Note: the PDK is modified. The flow below ran on IHP SG13G2 with a modified .lib file, in which the cells' delays, pin capacitances and power were randomly rescaled. The results are therefore not those of the original IHP SG13G2. The other PDK files (.lef, .gds, wire RC) are unchanged.

[src/rtl/mem_arbiter_pkg.sv]
// Shared types and helpers for the instruction/data memory arbiter.
// State encoding, access-legality check and counter sizing used by cpu and arbiter.
package mem_arbiter_pkg;

    typedef enum logic [1:0] {
        IDLE     = 2'd0,
        IF_WAIT  = 2'd1,
        MEM_WAIT = 2'd2
    } arb_state_e;

    // Data access is rejected when misaligned, past the end of RAM, or read+write at once.
    function automatic logic addr_err(
        input logic [31:0] addr,
        input logic        rd,
        input logic        wr,
        input int unsigned nmem
    );
        logic [31:0] widx;
        widx = {2'b00, addr[31:2]};
        return (addr[1:0] != 2'b00) || (widx >= nmem) || (rd && wr);
    endfunction

    function automatic int starve_cw(input int maxv);
        int w;
        w = $clog2(maxv + 1);
        return (w < 2) ? 2 : w;
    endfunction

endpackage

[src/rtl/mem_arbiter_starve_ctr.sv]
// Saturating count of data grants issued while a fetch waits; flags when fetch must win.
// Zero-latency compare, count updates on the grant edge; no backpressure of its own.
module arb_starve_ctr
    import mem_arbiter_pkg::*;
#(
    parameter int STARVE_MAX = 3,
    parameter int CW         = starve_cw(STARVE_MAX)
) (
    input  logic clk,
    input  logic reset,
    input  logic idle_i,
    input  logic if_req_i,
    input  logic data_grant_i,
    input  logic fetch_grant_i,
    output logic fetch_wins_o
);

    localparam logic [CW-1:0] MAXV = CW'(STARVE_MAX);

    logic [CW-1:0] cnt_q, cnt_d;

    assign fetch_wins_o = if_req_i && (cnt_q == MAXV);

    always_comb begin
        cnt_d = cnt_q;
        if (fetch_grant_i || (idle_i && !if_req_i)) begin
            cnt_d = '0;
        end else if (data_grant_i && if_req_i && (cnt_q != MAXV)) begin
            cnt_d = cnt_q + 1'b1;
        end
    end

    always_ff @(posedge clk) begin
        if (reset) begin
            cnt_q <= '0;
        end else begin
            cnt_q <= cnt_d;
        end
    end

endmodule

[src/rtl/mem_arbiter.sv]
// Shares one synchronous RAM port between instruction fetch and data load/store.
// Grant is combinational in IDLE, ready one cycle later; requesters hold until ready.
module mem_arbiter
    import mem_arbiter_pkg::*;
#(
    parameter int NMEM       = 64,
    parameter int STARVE_MAX = 3,
    localparam int AW        = $clog2(NMEM)
) (
    input  logic          clk,
    input  logic          reset,
    input  logic          if_req,
    input  logic [31:0]   if_addr,
    output logic [31:0]   if_instr,
    output logic          if_ready,
    input  logic          mem_memread,
    input  logic          mem_memwrite,
    input  logic [31:0]   mem_addr,
    input  logic [31:0]   mem_wdata,
    output logic [31:0]   mem_memdata,
    output logic          mem_ready,
    output logic          mem_err,
    output logic          ram_en,
    output logic          ram_we,
    output logic [AW-1:0] ram_addr,
    output logic [31:0]   ram_wdata,
    input  logic [31:0]   ram_rdata
);

    arb_state_e state_q, state_d;
    logic       err_q, err_d;
    logic       wr_q, wr_d;

    logic mem_req;
    logic data_err;
    logic idle;
    logic fetch_wins;
    logic grant_if;
    logic grant_mem;

    // Fetch addresses wrap inside the RAM, so the high and byte-offset bits are ignored.
    logic unused_if_addr_bits;
    assign unused_if_addr_bits = ^{if_addr[31:AW+2], if_addr[1:0]};

    assign mem_req   = mem_memread | mem_memwrite;
    assign data_err  = addr_err(mem_addr, mem_memread, mem_memwrite, NMEM);
    assign idle      = (state_q == IDLE) && !reset;
    assign grant_if  = idle && if_req && (!mem_req || fetch_wins);
    assign grant_mem = idle && mem_req && !grant_if;

    arb_starve_ctr #(
        .STARVE_MAX (STARVE_MAX)
    ) u_starve (
        .clk           (clk),
        .reset         (reset),
        .idle_i        (idle),
        .if_req_i      (if_req),
        .data_grant_i  (grant_mem),
        .fetch_grant_i (grant_if),
        .fetch_wins_o  (fetch_wins)
    );

    always_comb begin
        state_d     = state_q;
        err_d       = err_q;
        wr_d        = wr_q;
        ram_en      = 1'b0;
        ram_we      = 1'b0;
        ram_addr    = '0;
        ram_wdata   = '0;
        if_ready    = 1'b0;
        if_instr    = '0;
        mem_ready   = 1'b0;
        mem_err     = 1'b0;
        mem_memdata = '0;
        if (!reset) begin
            unique case (state_q)
                IDLE: begin
                    if (grant_if) begin
                        ram_en   = 1'b1;
                        ram_addr = if_addr[AW+1:2];
                        state_d  = IF_WAIT;
                    end else if (grant_mem) begin
                        // A rejected access still occupies the slot but never touches RAM.
                        err_d   = data_err;
                        wr_d    = mem_memwrite;
                        state_d = MEM_WAIT;
                        if (!data_err) begin
                            ram_en    = 1'b1;
                            ram_we    = mem_memwrite;
                            ram_addr  = mem_addr[AW+1:2];
                            ram_wdata = mem_memwrite ? mem_wdata : 32'h0;
                        end
                    end
                end
                IF_WAIT: begin
                    if_ready = 1'b1;
                    if_instr = ram_rdata;
                    state_d  = IDLE;
                end
                MEM_WAIT: begin
                    mem_ready = 1'b1;
                    mem_err   = err_q;
                    if (!err_q && !wr_q) begin
                        mem_memdata = ram_rdata;
                    end
                    state_d = IDLE;
                end
                default: state_d = IDLE;
            endcase
        end
    end

    always_ff @(posedge clk) begin
        if (reset) begin
            state_q <= IDLE;
            err_q   <= 1'b0;
            wr_q    <= 1'b0;
        end else begin
            state_q <= state_d;
            err_q   <= err_d;
            wr_q    <= wr_d;
        end
    end

endmodule

[config.mk]
export PLATFORM = ihp-sg13g2
export DESIGN_NAME = mem_arbiter
export DESIGN_NICKNAME = d
export VERILOG_FILES = /design/src/rtl/mem_arbiter_pkg.sv /design/src/rtl/mem_arbiter_starve_ctr.sv /design/src/rtl/mem_arbiter.sv
export SDC_FILE = /design/constraint.sdc
export NUM_CORES = 1
export LEC_CHECK = 0
export ABC_AREA = 1
export ABC_CLOCK_PERIOD_IN_PS = 1700
export BUFFER_PORTS_ARGS = -buffer_cell sg13g2_buf_2
export CAP_MARGIN = 20
export CORE_MARGIN = 30
export CORE_UTILIZATION = 34
export DETAILED_ROUTE_END_ITERATION = 10
export LIB_FILES = /design/modified/sg13g2_stdcell_typ_1p20V_25C.lib
export PLACE_DENSITY = 0.81
export RECOVER_POWER = 100
export SYNTH_ARGS = -nofsm -noshare
export SYNTH_HDL_FRONTEND = slang
export SYNTH_SLANG_ARGS = --single-unit
[constraint.sdc]
create_clock -name clk -period 1.7 [get_ports clk]
set_clock_uncertainty 0.2 [all_clocks]
set_input_delay 0.085 -clock clk [delete_from_list [all_inputs] [get_ports clk]]
set_output_delay 0.085 -clock clk [all_outputs]
set_load 0.01 [all_outputs]
[ihp-sg13g2_excerpts/config.mk]
# Some lines of ihp-sg13g2/config.mk
# A value set with ?= is a default, which the design's own settings replace.
export DONT_USE_CELLS += \
sg13g2_lgcp_1 \
sg13g2_sighold \
sg13g2_slgcp_1 \
sg13g2_dfrbp_2
export MIN_ROUTING_LAYER    ?= Metal2
export MAX_ROUTING_LAYER    ?= Metal5
[ihp-sg13g2_excerpts/tech.lef]
# Some lines of ihp-sg13g2/lef/sg13g2_tech.lef
LAYER Metal2
  TYPE ROUTING ;
  DIRECTION VERTICAL ;
  PITCH 0.48 ;
  WIDTH 0.20 ;
END Metal2
LAYER Metal3
  TYPE ROUTING ;
  DIRECTION HORIZONTAL ;
  PITCH 0.42 ;
  WIDTH 0.20 ;
END Metal3
LAYER Metal4
  TYPE ROUTING ;
  DIRECTION VERTICAL ;
  PITCH 0.48 ;
  WIDTH 0.20 ;
END Metal4
LAYER Metal5
  TYPE ROUTING ;
  DIRECTION HORIZONTAL ;
  PITCH 0.42 ;
  WIDTH 0.20 ;
END Metal5
# Some lines of ihp-sg13g2/lef/sg13g2_stdcell.lef
SITE CoreSite
  CLASS CORE ;
  SIZE 0.48 BY 3.78 ;
END CoreSite
[ihp-sg13g2_excerpts/setRC.tcl]
# Some lines of ihp-sg13g2/setRC.tcl
# Resistance in kohm and capacitance in pF, per um of wire. Final timing uses extracted values instead.
set_layer_rc -layer Metal2 -resistance 2.53519E-03 -capacitance 1.69121E-04
set_layer_rc -layer Metal3 -resistance 1.54329E-03 -capacitance 1.82832E-04
set_layer_rc -layer Metal4 -resistance 6.31424E-04 -capacitance 1.66454E-04
set_layer_rc -layer Metal5 -resistance 6.84051E-04 -capacitance 8.57431E-05
set_wire_rc -signal -resistance 2.07259E-03 -capacitance 1.73072E-04
set_wire_rc -clock -resistance 2.48603E-03 -capacitance 1.44812E-04
[ihp-sg13g2_excerpts/modified/cells.lib]
/* modified .lib: these are not the original PDK's values */
/* Excerpt of the modified library that the flow read. It holds, for a selection of cell families,
   the type with the most total area after synthesis (run 1). It also covers part of the worst setup
   path after layout (run 1). Delay tables are given for some arcs of that path, cut to the rows and
   columns near its slews and loads. The other tables are samples, cut to their first index points.
   Everything else is left out. */
/* /design/modified/sg13g2_stdcell_typ_1p20V_25C.lib (modified) */
library (sg13g2_stdcell_typ_1p20V_25C) {
  delay_model : table_lookup;
  capacitive_load_unit (1,pf);
  leakage_power_unit : "1pW";
  time_unit : "1ns";
  voltage_unit : "1V";
  nom_voltage : 1.2;
  power_lut_template (POWER_7x7ds1) {
    variable_1 : input_transition_time;
    variable_2 : total_output_net_capacitance;
  }
  lu_table_template (TIMING_DELAY_7x7ds1) {
    variable_1 : input_net_transition;
    variable_2 : total_output_net_capacitance;
  }
  power_lut_template (passive_POWER_7x1ds1) {
    variable_1 : input_transition_time;
  }
  cell (sg13g2_a21oi_1) {
    area : 9.072;
    cell_leakage_power : 240.402;
    pin (Y) {
      direction : "output";
      function : "!((A1*A2)+B1)";
      max_capacitance : 0.3;
      timing () {
        related_pin : "A1";
        timing_sense : negative_unate;
        timing_type : combinational;
        cell_rise (TIMING_DELAY_7x7ds1) {
          index_1 ("0.0186, 0.0966, 0.174");
          index_2 ("0.001, 0.0234, 0.039");
          values ( \
            "0.045972, 0.175129, 0.263361", \
            "0.0711948, 0.206939, 0.295587", \
            "0.0850019, 0.233683, 0.323459" \
          );
        }
      }
    }
    pin (A1) {
      direction : "input";
      capacitance : 0.0036167;
    }
    pin (A2) {
      direction : "input";
      capacitance : 0.00365939;
    }
    pin (B1) {
      direction : "input";
      capacitance : 0.00345395;
    }
  }
  cell (sg13g2_buf_2) {
    area : 9.072;
    pin (X) {
      direction : "output";
      function : "A";
      max_capacitance : 0.6;
      timing () {
        related_pin : "A";
        timing_sense : positive_unate;
        timing_type : combinational;
        cell_rise (TIMING_DELAY_7x7ds1) {
          index_1 ("0.0186, 0.0966");
          index_2 ("0.001, 0.0468");
          values ( \
            "0.0667213, 0.15018", \
            "0.111275, 0.19602" \
          );
        }
      }
    }
    pin (A) {
      direction : "input";
      capacitance : 0.00235733;
    }
  }
  cell (sg13g2_buf_8) {
    area : 23.5872;
    cell_leakage_power : 831.228;
    pin (X) {
      direction : "output";
      function : "A";
      max_capacitance : 2.4;
    }
    pin (A) {
      direction : "input";
      capacitance : 0.0077092;
    }
  }
  cell (sg13g2_dfrbpq_1) {
    area : 48.9888;
    cell_leakage_power : 990.401;
    pin (Q) {
      direction : "output";
      function : "IQ";
      max_capacitance : 0.3;
    }
    pin (CLK) {
      direction : "input";
      capacitance : 0.00279738;
      internal_power () {
        rise_power (passive_POWER_7x1ds1) {
          index_1 ("0.0186, 0.0966, 0.174");
          values ( \
            "0.0138085, 0.0133256, 0.0133586" \
          );
        }
      }
    }
    pin (D) {
      direction : "input";
      capacitance : 0.00143382;
    }
    pin (RESET_B) {
      direction : "input";
      capacitance : 0.00513753;
    }
    ff (IQ,IQN) {
      clear : "RESET_B'";
      clocked_on : "CLK";
      next_state : "D";
    }
  }
  cell (sg13g2_dfrbpq_2) {
    area : 50.8032;
    pin (Q) {
      direction : "output";
      function : "IQ";
      max_capacitance : 0.6;
      timing () {
        related_pin : "CLK";
        timing_sense : non_unate;
        timing_type : rising_edge;
        cell_fall (TIMING_DELAY_7x7ds1) {
          index_1 ("0.0186, 0.0966, 0.174");
          index_2 ("0.001, 0.0468, 0.078");
          values ( \
            "0.211831, 0.291045, 0.33557", \
            "0.259554, 0.338676, 0.383249", \
            "0.291704, 0.37082, 0.415398" \
          );
        }
      }
    }
    pin (CLK) {
      direction : "input";
      capacitance : 0.00280685;
    }
    pin (D) {
      direction : "input";
      capacitance : 0.00143751;
    }
    pin (RESET_B) {
      direction : "input";
      capacitance : 0.00518203;
    }
    ff (IQ,IQN) {
      clear : "RESET_B'";
      clocked_on : "CLK";
      next_state : "D";
    }
  }
  cell (sg13g2_inv_1) {
    area : 5.4432;
    cell_leakage_power : 83.7943;
    pin (Y) {
      direction : "output";
      function : "!(A)";
      max_capacitance : 0.3;
      internal_power () {
        related_pin : "A";
        rise_power (POWER_7x7ds1) {
          index_1 ("0.0186, 0.0966, 0.174");
          index_2 ("0.001, 0.0234, 0.039");
          values ( \
            "0.00183723, 0.00236256, 0.00235534", \
            "0.00183668, 0.00207013, 0.00216289", \
            "0.00205869, 0.00200273, 0.00205877" \
          );
        }
      }
    }
    pin (A) {
      direction : "input";
      capacitance : 0.00341227;
    }
  }
  cell (sg13g2_inv_4) {
    area : 10.8864;
    pin (Y) {
      direction : "output";
      function : "!(A)";
      max_capacitance : 1.2;
      timing () {
        related_pin : "A";
        timing_sense : negative_unate;
        timing_type : combinational;
        cell_rise (TIMING_DELAY_7x7ds1) {
          index_1 ("0.174, 0.3294");
          index_2 ("0.001, 0.0936");
          values ( \
            "0.069107, 0.291819", \
            "0.0836372, 0.386191" \
          );
        }
      }
    }
    pin (A) {
      direction : "input";
      capacitance : 0.0133531;
    }
  }
  cell (sg13g2_nand3_1) {
    area : 9.072;
    pin (Y) {
      direction : "output";
      function : "!(A*B*C)";
      max_capacitance : 0.3;
      timing () {
        related_pin : "B";
        timing_sense : negative_unate;
        timing_type : combinational;
        cell_fall (TIMING_DELAY_7x7ds1) {
          index_1 ("0.0186, 0.0966");
          index_2 ("0.001, 0.0234, 0.039");
          values ( \
            "0.0533148, 0.188643, 0.281644", \
            "0.0793009, 0.223065, 0.316535" \
          );
        }
      }
    }
    pin (A) {
      direction : "input";
      capacitance : 0.00241901;
    }
    pin (B) {
      direction : "input";
      capacitance : 0.00252797;
    }
    pin (C) {
      direction : "input";
      capacitance : 0.0025025;
    }
  }
  cell (sg13g2_nand4_1) {
    area : 10.8864;
    cell_leakage_power : 129.116;
    pin (Y) {
      direction : "output";
      function : "!(A*B*C*D)";
      max_capacitance : 0.3;
      internal_power () {
        related_pin : "D";
        rise_power (POWER_7x7ds1) {
          index_1 ("0.0186, 0.0966, 0.174");
          index_2 ("0.001, 0.0234");
          values ( \
            "0.00501055, 0.00493006", \
            "0.00457647, 0.00475146", \
            "0.00462506, 0.00463197" \
          );
        }
      }
    }
    pin (A) {
      direction : "input";
      capacitance : 0.00241167;
    }
    pin (B) {
      direction : "input";
      capacitance : 0.00252869;
    }
    pin (C) {
      direction : "input";
      capacitance : 0.00254442;
    }
    pin (D) {
      direction : "input";
      capacitance : 0.00251945;
    }
  }
  cell (sg13g2_nor3_1) {
    area : 9.072;
    cell_leakage_power : 153.085;
    pin (Y) {
      direction : "output";
      function : "!(A+B+C)";
      max_capacitance : 0.3;
      timing () {
        related_pin : "A";
        timing_sense : negative_unate;
        timing_type : combinational;
        cell_rise (TIMING_DELAY_7x7ds1) {
          index_1 ("0.0186, 0.0966");
          index_2 ("0.001, 0.0234, 0.039");
          values ( \
            "0.142786, 0.51262, 0.766584", \
            "0.190352, 0.56355, 0.818311" \
          );
        }
      }
    }
    pin (A) {
      direction : "input";
      capacitance : 0.00361318;
    }
    pin (B) {
      direction : "input";
      capacitance : 0.00362671;
    }
    pin (C) {
      direction : "input";
      capacitance : 0.00347851;
    }
  }
  cell (sg13g2_o21ai_1) {
    area : 9.072;
    cell_leakage_power : 151.968;
    pin (Y) {
      direction : "output";
      function : "!((A1+A2)*B1)";
      max_capacitance : 0.3;
      timing () {
        related_pin : "A1";
        timing_sense : negative_unate;
        timing_type : combinational;
        cell_rise (TIMING_DELAY_7x7ds1) {
          index_1 ("0.0186, 0.0966, 0.174");
          index_2 ("0.001, 0.0234, 0.039");
          values ( \
            "0.0828835, 0.277297, 0.41042", \
            "0.118232, 0.31748, 0.450953", \
            "0.141216, 0.351869, 0.485831" \
          );
        }
      }
    }
    pin (A1) {
      direction : "input";
      capacitance : 0.00343898;
    }
    pin (A2) {
      direction : "input";
      capacitance : 0.00340741;
    }
    pin (B1) {
      direction : "input";
      capacitance : 0.00327382;
    }
  }
  cell (sg13g2_or2_1) {
    area : 9.072;
    cell_leakage_power : 140.172;
    pin (X) {
      direction : "output";
      function : "(A+B)";
      max_capacitance : 0.3;
      timing () {
        related_pin : "A";
        timing_sense : positive_unate;
        timing_type : combinational;
        cell_rise (TIMING_DELAY_7x7ds1) {
          index_1 ("0.0186, 0.0966, 0.174");
          index_2 ("0.001, 0.0234, 0.039");
          values ( \
            "0.0653854, 0.141916, 0.192298", \
            "0.108495, 0.185632, 0.236076", \
            "0.136297, 0.214442, 0.264838" \
          );
        }
      }
    }
    pin (A) {
      direction : "input";
      capacitance : 0.0021725;
    }
    pin (B) {
      direction : "input";
      capacitance : 0.00202147;
    }
  }
  cell (sg13g2_tiehi) {
    area : 7.2576;
    cell_leakage_power : 70.8406;
    pin (L_HI) {
      direction : "output";
      function : "1";
    }
  }
}
The following results are with the modified .lib, not the original.
## Cells and area after synthesis (run 1), for the excerpt's cell types

Cells by type:

| library cell | count | total area (µm²) |
|---|---|---|
| inv_1 | 112 | 609.6 |
| nand4_1 | 38 | 413.7 |
| dfrbpq_1 | 6 | 293.9 |
| nor3_1 | 32 | 290.3 |
| buf_8 | 7 | 165.1 |
| nand3_1 | 8 | 72.6 |
| or2_1 | 6 | 54.4 |
| a21oi_1 | 5 | 45.4 |
| inv_4 | 2 | 21.8 |
| o21ai_1 | 1 | 9.1 |
| tiehi | 1 | 7.3 |
| types not in the excerpt (8) | 94 | 738.5 |
| all cells | 312 | 2,721.6 |

## Worst setup path after layout (run 1), arc by arc

Loads are pin plus wire capacitance. Wire resistance can move a delay away from a plain table lookup.

- Kind: reg-to-output
- Clock arrival at the launching flip-flop: 0.1917 ns

Arcs:

| library cell | pins | transitions | wire delay to the input (ns) | input transition (ns) | output load (pF) | arc delay (ns) | output arrival (ns) |
|---|---|---|---|---|---|---|---|
| dfrbpq_2 | CLK -> Q | rise -> fall | 0.0000 | 0.0389 | 0.0108 | 0.2411 | 0.4328 |
| inv_2 | A -> Y | fall -> rise | 0.0001 | 0.0382 | 0.0073 | 0.0580 | 0.4908 |
| nand3_1 | B -> Y | rise -> fall | 0.0000 | 0.0457 | 0.0137 | 0.1408 | 0.6317 |
| inv_2 | A -> Y | fall -> rise | 0.0002 | 0.1345 | 0.0093 | 0.1027 | 0.7347 |
| nand3_1 | B -> Y | rise -> fall | 0.0001 | 0.0809 | 0.0201 | 0.1948 | 0.9297 |
| inv_4 | A -> Y | fall -> rise | 0.0003 | 0.1852 | 0.0493 | 0.1883 | 1.1182 |
| buf_8 | A -> X | rise -> rise | 0.0012 | 0.1593 | 0.0302 | 0.1492 | 1.2686 |
| nand4_1 | B -> Y | rise -> fall | 0.0003 | 0.0406 | 0.0069 | 0.1256 | 1.3946 |
| inv_1 | A -> Y | fall -> rise | 0.0001 | 0.1238 | 0.0050 | 0.1095 | 1.5041 |
| buf_2 | A -> X | rise -> rise | 0.0000 | 0.0846 | 0.0169 | 0.1337 | 1.6379 |

- Arrival time: 1.6381 ns
- Required time: 1.4150 ns
- Slack: -0.2231 ns

The following results are with the modified .lib, not the original.
==> metrics, run 1 <==
status=complete, but fails checks; failing checks=negative setup slack; worst relative slew slack=89.6%; sequential-to-total area share from yosys stat=10.8%; Final ANT Viol Nets=0; yosys warns=1; HPWL after DPL=roughly 13000 microns; Power per Cell Area=128 nW/um^2; Die Area=22300 sq um; TAP cells=0; Residual DRC=0; via count=2682; cells after synthesis=312; cts bufs inserted=3; Synth area leaders=inv_1 22%, nand4_1 15%, nand2_1 15%, dfrbpq_1 11%, nor3_1 11%; final setup vio count=42; Sinks on Clock Net=6; worst setup path category=flop to output pin; Worst IR Drop VDD=roughly 3.3 mV; H-tree Lvls=1; fraction of layout cells with a size suffix above 1=44.9%; DRT Pass-1 Iters=4; leakage power=245 nW; num rows=23; GRT Util Overall=a little over 8%; WL Metal3=8070 microns; die span in y=around 150 microns; CP max stage delay=about 0.24 ns; Cell Chain, Critical Path=inv_2, nand3_1, inv_2, nand3_1, inv_4, buf_8, nand4_1, inv_1, buf_2; buffer depth of the longest clock path=2; Avg Inst Size Synth=approximately 8.7 sq um; nature of the critical path endpoint=output pin; Mapped Area=2720 sq um; vias in the first global route=2521; Area Growth Syn to Fin=90.9%; core area=7720 sq um; Routed WL per cell=between 20 and 30 microns; clk root buf=buf_4; fin nets=714; Final Cycle Share=113%; Horiz. Die Dim=149 microns; largest net degree at the start of global routing=9; final max-slew violation count=0; # IOs=between 200 and 250; WL Metal4=257 microns; RSZ-0062 raised after global routing=yes; clock-pin transition on the worst setup and hold timing paths=0.04 ns; Min Hold Slack=0.0365 ns; Max Cap Viol=0; Vias/cell=4.63; max-fanout violation count=0; routability cong.=between 0.6 and 0.7; Worst-Skew Late Latency=0.19 ns; initial drt markers=150; first-pass GRT wire length=slightly below 20000 microns; worst slew pin tran=roughly 0.26 ns; WL Metal2=~6600 microns; Tmin final=1.92 ns; fillers=433; largest area contributor in the netlist=inv_1; final hold vios=0; flops & latches, synth=6; min-delay worst type=input pin to flop; # diodes=0; worst setup margin=-0.223 ns; pre-CTS setup slack=0.00829 ns; TritonCTS clock tree=built; initial antenna violation count=0; total routed wirelength=between 10000 and 15000 microns; post-synth top area share=22.4%; post-layout util=67.3%; fmax=between 500 and 600 MHz; crit-path max FO=8; CP startpoint kind=flop; crit path DAT=1.64 ns; Crit-path slowest cell=dfrbpq_2; required time worst endpoint=roughly 1.4 ns; total gr overflow=0; number of distinct library cells after synthesis=19; Port Buf Inserts=213; Initial Util=35.3%
==> where the power goes <==
part,switching [mW],total [mW],internal [mW]
registers,0.00275,0.253,0.250
logic,0.130,0.306,0.176
clock network,0.0327,0.107,0.0738
==> per-layer routing <==
layer,track usage [%],up-vias,part of all wire (%)
Metal1,-,1461,-
Metal3,15.5,46,54
Metal5,0,-,0
Metal4,0,0,1.7
Metal2,17.4,1175,44
==> placed cells by master, fill, tap and decap left out <==
cell type,netlist,final
nand4_1,38,38
nand2_1,55,53
a21oi_2,0,1
nand2_2,0,2
inv_1,112,108
a21o_1,1,1
nor2_2,1,1
nor3_1,32,26
dfrbpq_1,6,5
buf_16,0,1
nand2b_2,0,1
buf_1,11,45
or2_1,6,6
inv_4,2,4
dlygate4sd3_1,0,1
buf_2,0,226
buf_8,7,7
buf_4,4,4
tiehi,1,6
inv_2,4,6
nand2b_1,10,9
dfrbpq_2,0,1
nand3_1,8,8
o21ai_1,1,1
nor2_1,8,8
nor3_2,0,6
a21oi_1,5,4
==> cell usage after synthesis <==
| cell type | number |
|---|---|
| inv_1 | 112 |
| nand2_1 | 55 |
| nand4_1 | 38 |
| nor3_1 | 32 |
| buf_1 | 11 |
| nand2b_1 | 10 |
| nand3_1 | 8 |
| nor2_1 | 8 |
| buf_8 | 7 |
| dfrbpq_1 | 6 |
| or2_1 | 6 |
| a21oi_1 | 5 |
| buf_4 | 4 |
| inv_2 | 4 |
| inv_4 | 2 |
| a21o_1 | 1 |
| nor2_2 | 1 |
| o21ai_1 | 1 |
| tiehi | 1 |
==> kinds of logic after synthesis <==
kind of cell           synth area share (%)
AND/OR/NAND/NOR                        51.1
flip-flops                             10.8
other                                 0.267
AO/OA/AOI/OAI                          2.47
buffers and inverters                  35.4
==> per-stage QoR <==
step	setup TNS, ns	power, mW	area [sq um]	instances
2_1_floorplan	0	0.365	2760	317
3_3_place_gp	0	0.501	4680	545
3_5_place_dp	0	0.508	4680	545
4_1_cts	-3.09	0.649	5030	579
5_1_grt	-12.28	0.698	5190	579
6_report	-6.49	0.666	5190	579
==> worst max-delay path: cells and delay by family, from the launching register on <==
family / cells / cell delay [ns]
DFF: 1 / 0.24
and+or+nand+nor: 3 / 0.46
buffers and inverters: 6 / 0.74
==> area by class of cell <==
type / instances / area, sq um / share of cell area [%]
Timing Repair Buffer: 281 / 2620 / 50.4
Multi-Input combinational cell: 165 / 1520 / 29.2
Inverter: 118 / 675 / 13.0
Sequential cell: 6 / 296 / 5.69
Clock buffer: 3 / 43.5 / 0.838
Tie cell: 6 / 43.5 / 0.838
==> worst paths after layout <==
path	from	to	slack, ns	cells past startpoint
hold / removal	if_req	u_starve.cnt_q[1]	0.04	4
setup / recovery	state_q[0]	ram_wdata[25]	-0.22	9
setup reg to reg	state_q[0]	wr_q	-0.16	13
hold reg to reg	u_starve.cnt_q[0]	u_starve.cnt_q[1]	0.19	2
==> what timing repair did <==
| action | in CTS | in global routing |
|---|---|---|
| pin swaps | 42 | 8 |
| hold endpoints to repair | 4 | 0 |
| hold buffers | 1 | 0 |
| gates resized for setup | 13 | 32 |
| setup endpoints to repair | 51 | 88 |
| setup buffers | 30 | 10 |
==> registers in the layout, summed over array words and instances (netlist names) <==
register and count:
err_q 1, state_q 2, u_starve.cnt_q 2, wr_q 1
No activity file was read; power rests on OpenSTA's default activity.
==> run 2: changes to the inputs <==
--- a/config.mk
+++ b/config.mk
@@ -5,15 +5,16 @@
 export SDC_FILE = /design/constraint.sdc
 export NUM_CORES = 1
 export LEC_CHECK = 0
-export ABC_AREA = 1
+export ABC_AREA = 0
 export ABC_CLOCK_PERIOD_IN_PS = 1700
 export BUFFER_PORTS_ARGS = -buffer_cell sg13g2_buf_2
 export CAP_MARGIN = 20
+export CORE_ASPECT_RATIO = 1.5
 export CORE_MARGIN = 30
-export CORE_UTILIZATION = 34
+export CORE_UTILIZATION = 28
 export DETAILED_ROUTE_END_ITERATION = 10
 export LIB_FILES = /design/modified/sg13g2_stdcell_typ_1p20V_25C.lib
-export PLACE_DENSITY = 0.81
+export PLACE_DENSITY = 0.83
 export RECOVER_POWER = 100
 export SYNTH_ARGS = -nofsm -noshare
 export SYNTH_HDL_FRONTEND = slang
The following results are with the modified .lib, not the original.
==> run 2 against run 1 <==
  * The flow still finishes with violations (negative setup slack)
  * Combinational power down 26%
  * Count of clock-buffer cells in the layout did not move
  * Synthesized cell count decreased by 42%
  * Total power down 12%
  * Clock power is essentially flat
  * Sequential power barely moved
  * Utilization is 0.41 points lower
  * Global-route usage barely moved
  * Area after synthesis shrank 32%
  * Non-clock buffer count decreased by 24
  * Wire length decreased by 9.2%
  * Largest cell class unchanged
==> metrics, run 2 <==
post-layout util=around two thirds; switching pwr=0.120 mW; placed cells=417; # IOs=240; TritonCTS clock tree=built; post-synth top area share=48.7%; largest area contributor in the netlist=and2_1; final max-slew violation count=0; largest net degree at the start of global routing=9; via count=2027; clk root buf=buf_4; Initial Util=28.6%; proportion of power drawn by flip-flops and latches=43.2%; Max Cap Viol=0; Worst-Skew Late Latency=about 0.19 ns; Commonest cells post-synth=99 x and2_1, 12 x buf_1, 12 x nand3_1; num rows=26; die span in y=approximately 160 microns; final hold vios=0; final setup vio count=74; H-tree Lvls=1; Mapped Area=1850 sq um; sequential-to-total area share from yosys stat=15.9%; most frequent cells in the layout=220 x buf_2, 98 x and2_1, 23 x buf_1, 12 x nand3_1, 12 x buf_8; Final TNS setup=-10.90 ns; clock network power share=between 10% and 20%; GRT Util Overall=8.22%; min-delay worst type=input pin to flop; largest registers=state_q x2, u_starve.cnt_q x2; worst slew pin tran=0.294 ns; total routed wirelength=13500 microns; Cell Int Power=0.466 mW; initial drt markers=149; post-route cell area=4320 sq um; nature of the critical path endpoint=output pin; Tmin final=2.00 ns; required time worst endpoint=approximately 1.4 ns; Power per Cell Area=136 nW/um^2; RSZ-0062 raised after global routing=yes; failing checks=negative setup slack; Synth Flop Type=dfrbpq_1; CP startpoint=state_q[0]; CP startpoint kind=flop; worst setup margin=-0.298 ns; fraction of layout cells with a size suffix above 1=56.5%; Cell Chain, Critical Path=nor3_2, nand3_1, nor4_2, buf_4, buf_2, and2_1, buf_2; Pwr Total=0.586 mW; Min Hold Slack=0.000917 ns; cells after synthesis=180; crit path DAT=1.71 ns; count leader, synth=and2_1; number of distinct library cells after synthesis=21; first-pass GRT wire length=roughly 17000 microns; Final ANT Viol Nets=0; Port Buf Inserts=213; max-fanout violation count=0; Hold Crit Start=mem_memread; most common cell after layout, fill and taps aside=buf_2; clock-pin transition on the worst setup and hold timing paths=approximately 0.040 ns; TAP cells=0; initial antenna violation count=0; CP dominant cell by count=buf_2; DRT Pass-1 Iters=4; cts bufs inserted=3; HPWL after DPL=12000 microns; yosys warns=1; Synth area leaders=and2_1 49%, dfrbpq_1 16%, nand3_1 5.9%, buf_1 4.7%, nor4_1 4.7%; # diodes=0; crit-path max FO=8; leakage power=around 220 nW; fin nets=567; area post-placement=3960 sq um; reg2reg start=state_q[0]; Worst IR Drop VDD=2.21 mV; CTS Hold Bufs=0; Final Cycle Share=118%; Residual DRC=0; vias in the first global route=1844; Sinks on Clock Net=6; Die Area=20100 sq um; Crit-path slowest cell=nor4_2; routability cong.=0.673; Routed WL per cell=around 31 microns; flops & latches, synth=6; total gr overflow=0; Sw Ratio=20.5%; Area Growth Syn to Fin=134%; Horiz. Die Dim=between 100 and 150 microns; Avg Inst Size Synth=10.3 sq um; fmax=501 MHz; pre-CTS setup slack=-0.203 ns; CP max stage delay=0.29 ns; worst relative slew slack=between 80% and 90%; Vias/cell=about 4.7; status=complete, but fails checks; logic gate share of total power=around 39%; post-route non-filler standard cell count=432; core area=6460 sq um; buffer depth of the longest clock path=2; worst setup path category=flop to output pin
==> run 2: area by class of cell <==
type,count,area (sq um)
inverter,10,56.2
sequential,6,296
fill,365,2140
multi-input combinational,150,1410
timing repair buffer,257,2470
clock buffer,3,43.5
tie,6,43.5
==> run 2: kinds of logic after synthesis <==
family                 share of synthesized area, %
and+or+nand+nor                                69.1
buffers and inverters                          8.16
AOI/OAI and AO/OA                              6.39
DFF                                            15.9
other                                         0.393
==> run 2: layer usage <==
metal / GRT usage (%) / vias to the layer above / routed length, microns
Metal4: 0 / 0 / 206
Metal5: 0 / - / 0
Metal1: - / 1081 / -
Metal2: 17.6 / 907 / 6040
Metal3: 15.4 / 39 / 7270
==> run 2: final timing paths <==
path / to / cells past startpoint / slack, ns
worst max-delay path: ram_wdata[5] / 7 / -0.30
worst min-delay path: wr_q / 4 / 0.0009
worst max register to register: err_q / 7 / -0.01
worst min register to register: wr_q / 2 / 0.19
==> run 2: repair_timing <==
action                                  CTS  global route
gates resized for setup                  17            22
setup buffers                             9             6
pin swaps                                 3             7
endpoints found under the setup margin   93           105
==> run 2: critical path: cells and delay by family, from the launching register on <==
family	cells	cell delay (ns)
buf+inv	3	0.49
flops	1	0.24
simple gates	4	0.79
==> run 2: power by group through the flow <==
stage / logic, mW / clock network (mW) / registers [mW]
after floorplan: 0.0592 / 0 / 0.255
after global placement: 0.192 / 0 / 0.255
after detailed placement: 0.196 / 0 / 0.255
after CTS: 0.209 / 0.107 / 0.253
after global routing: 0.239 / 0.114 / 0.253
final: 0.226 / 0.107 / 0.253
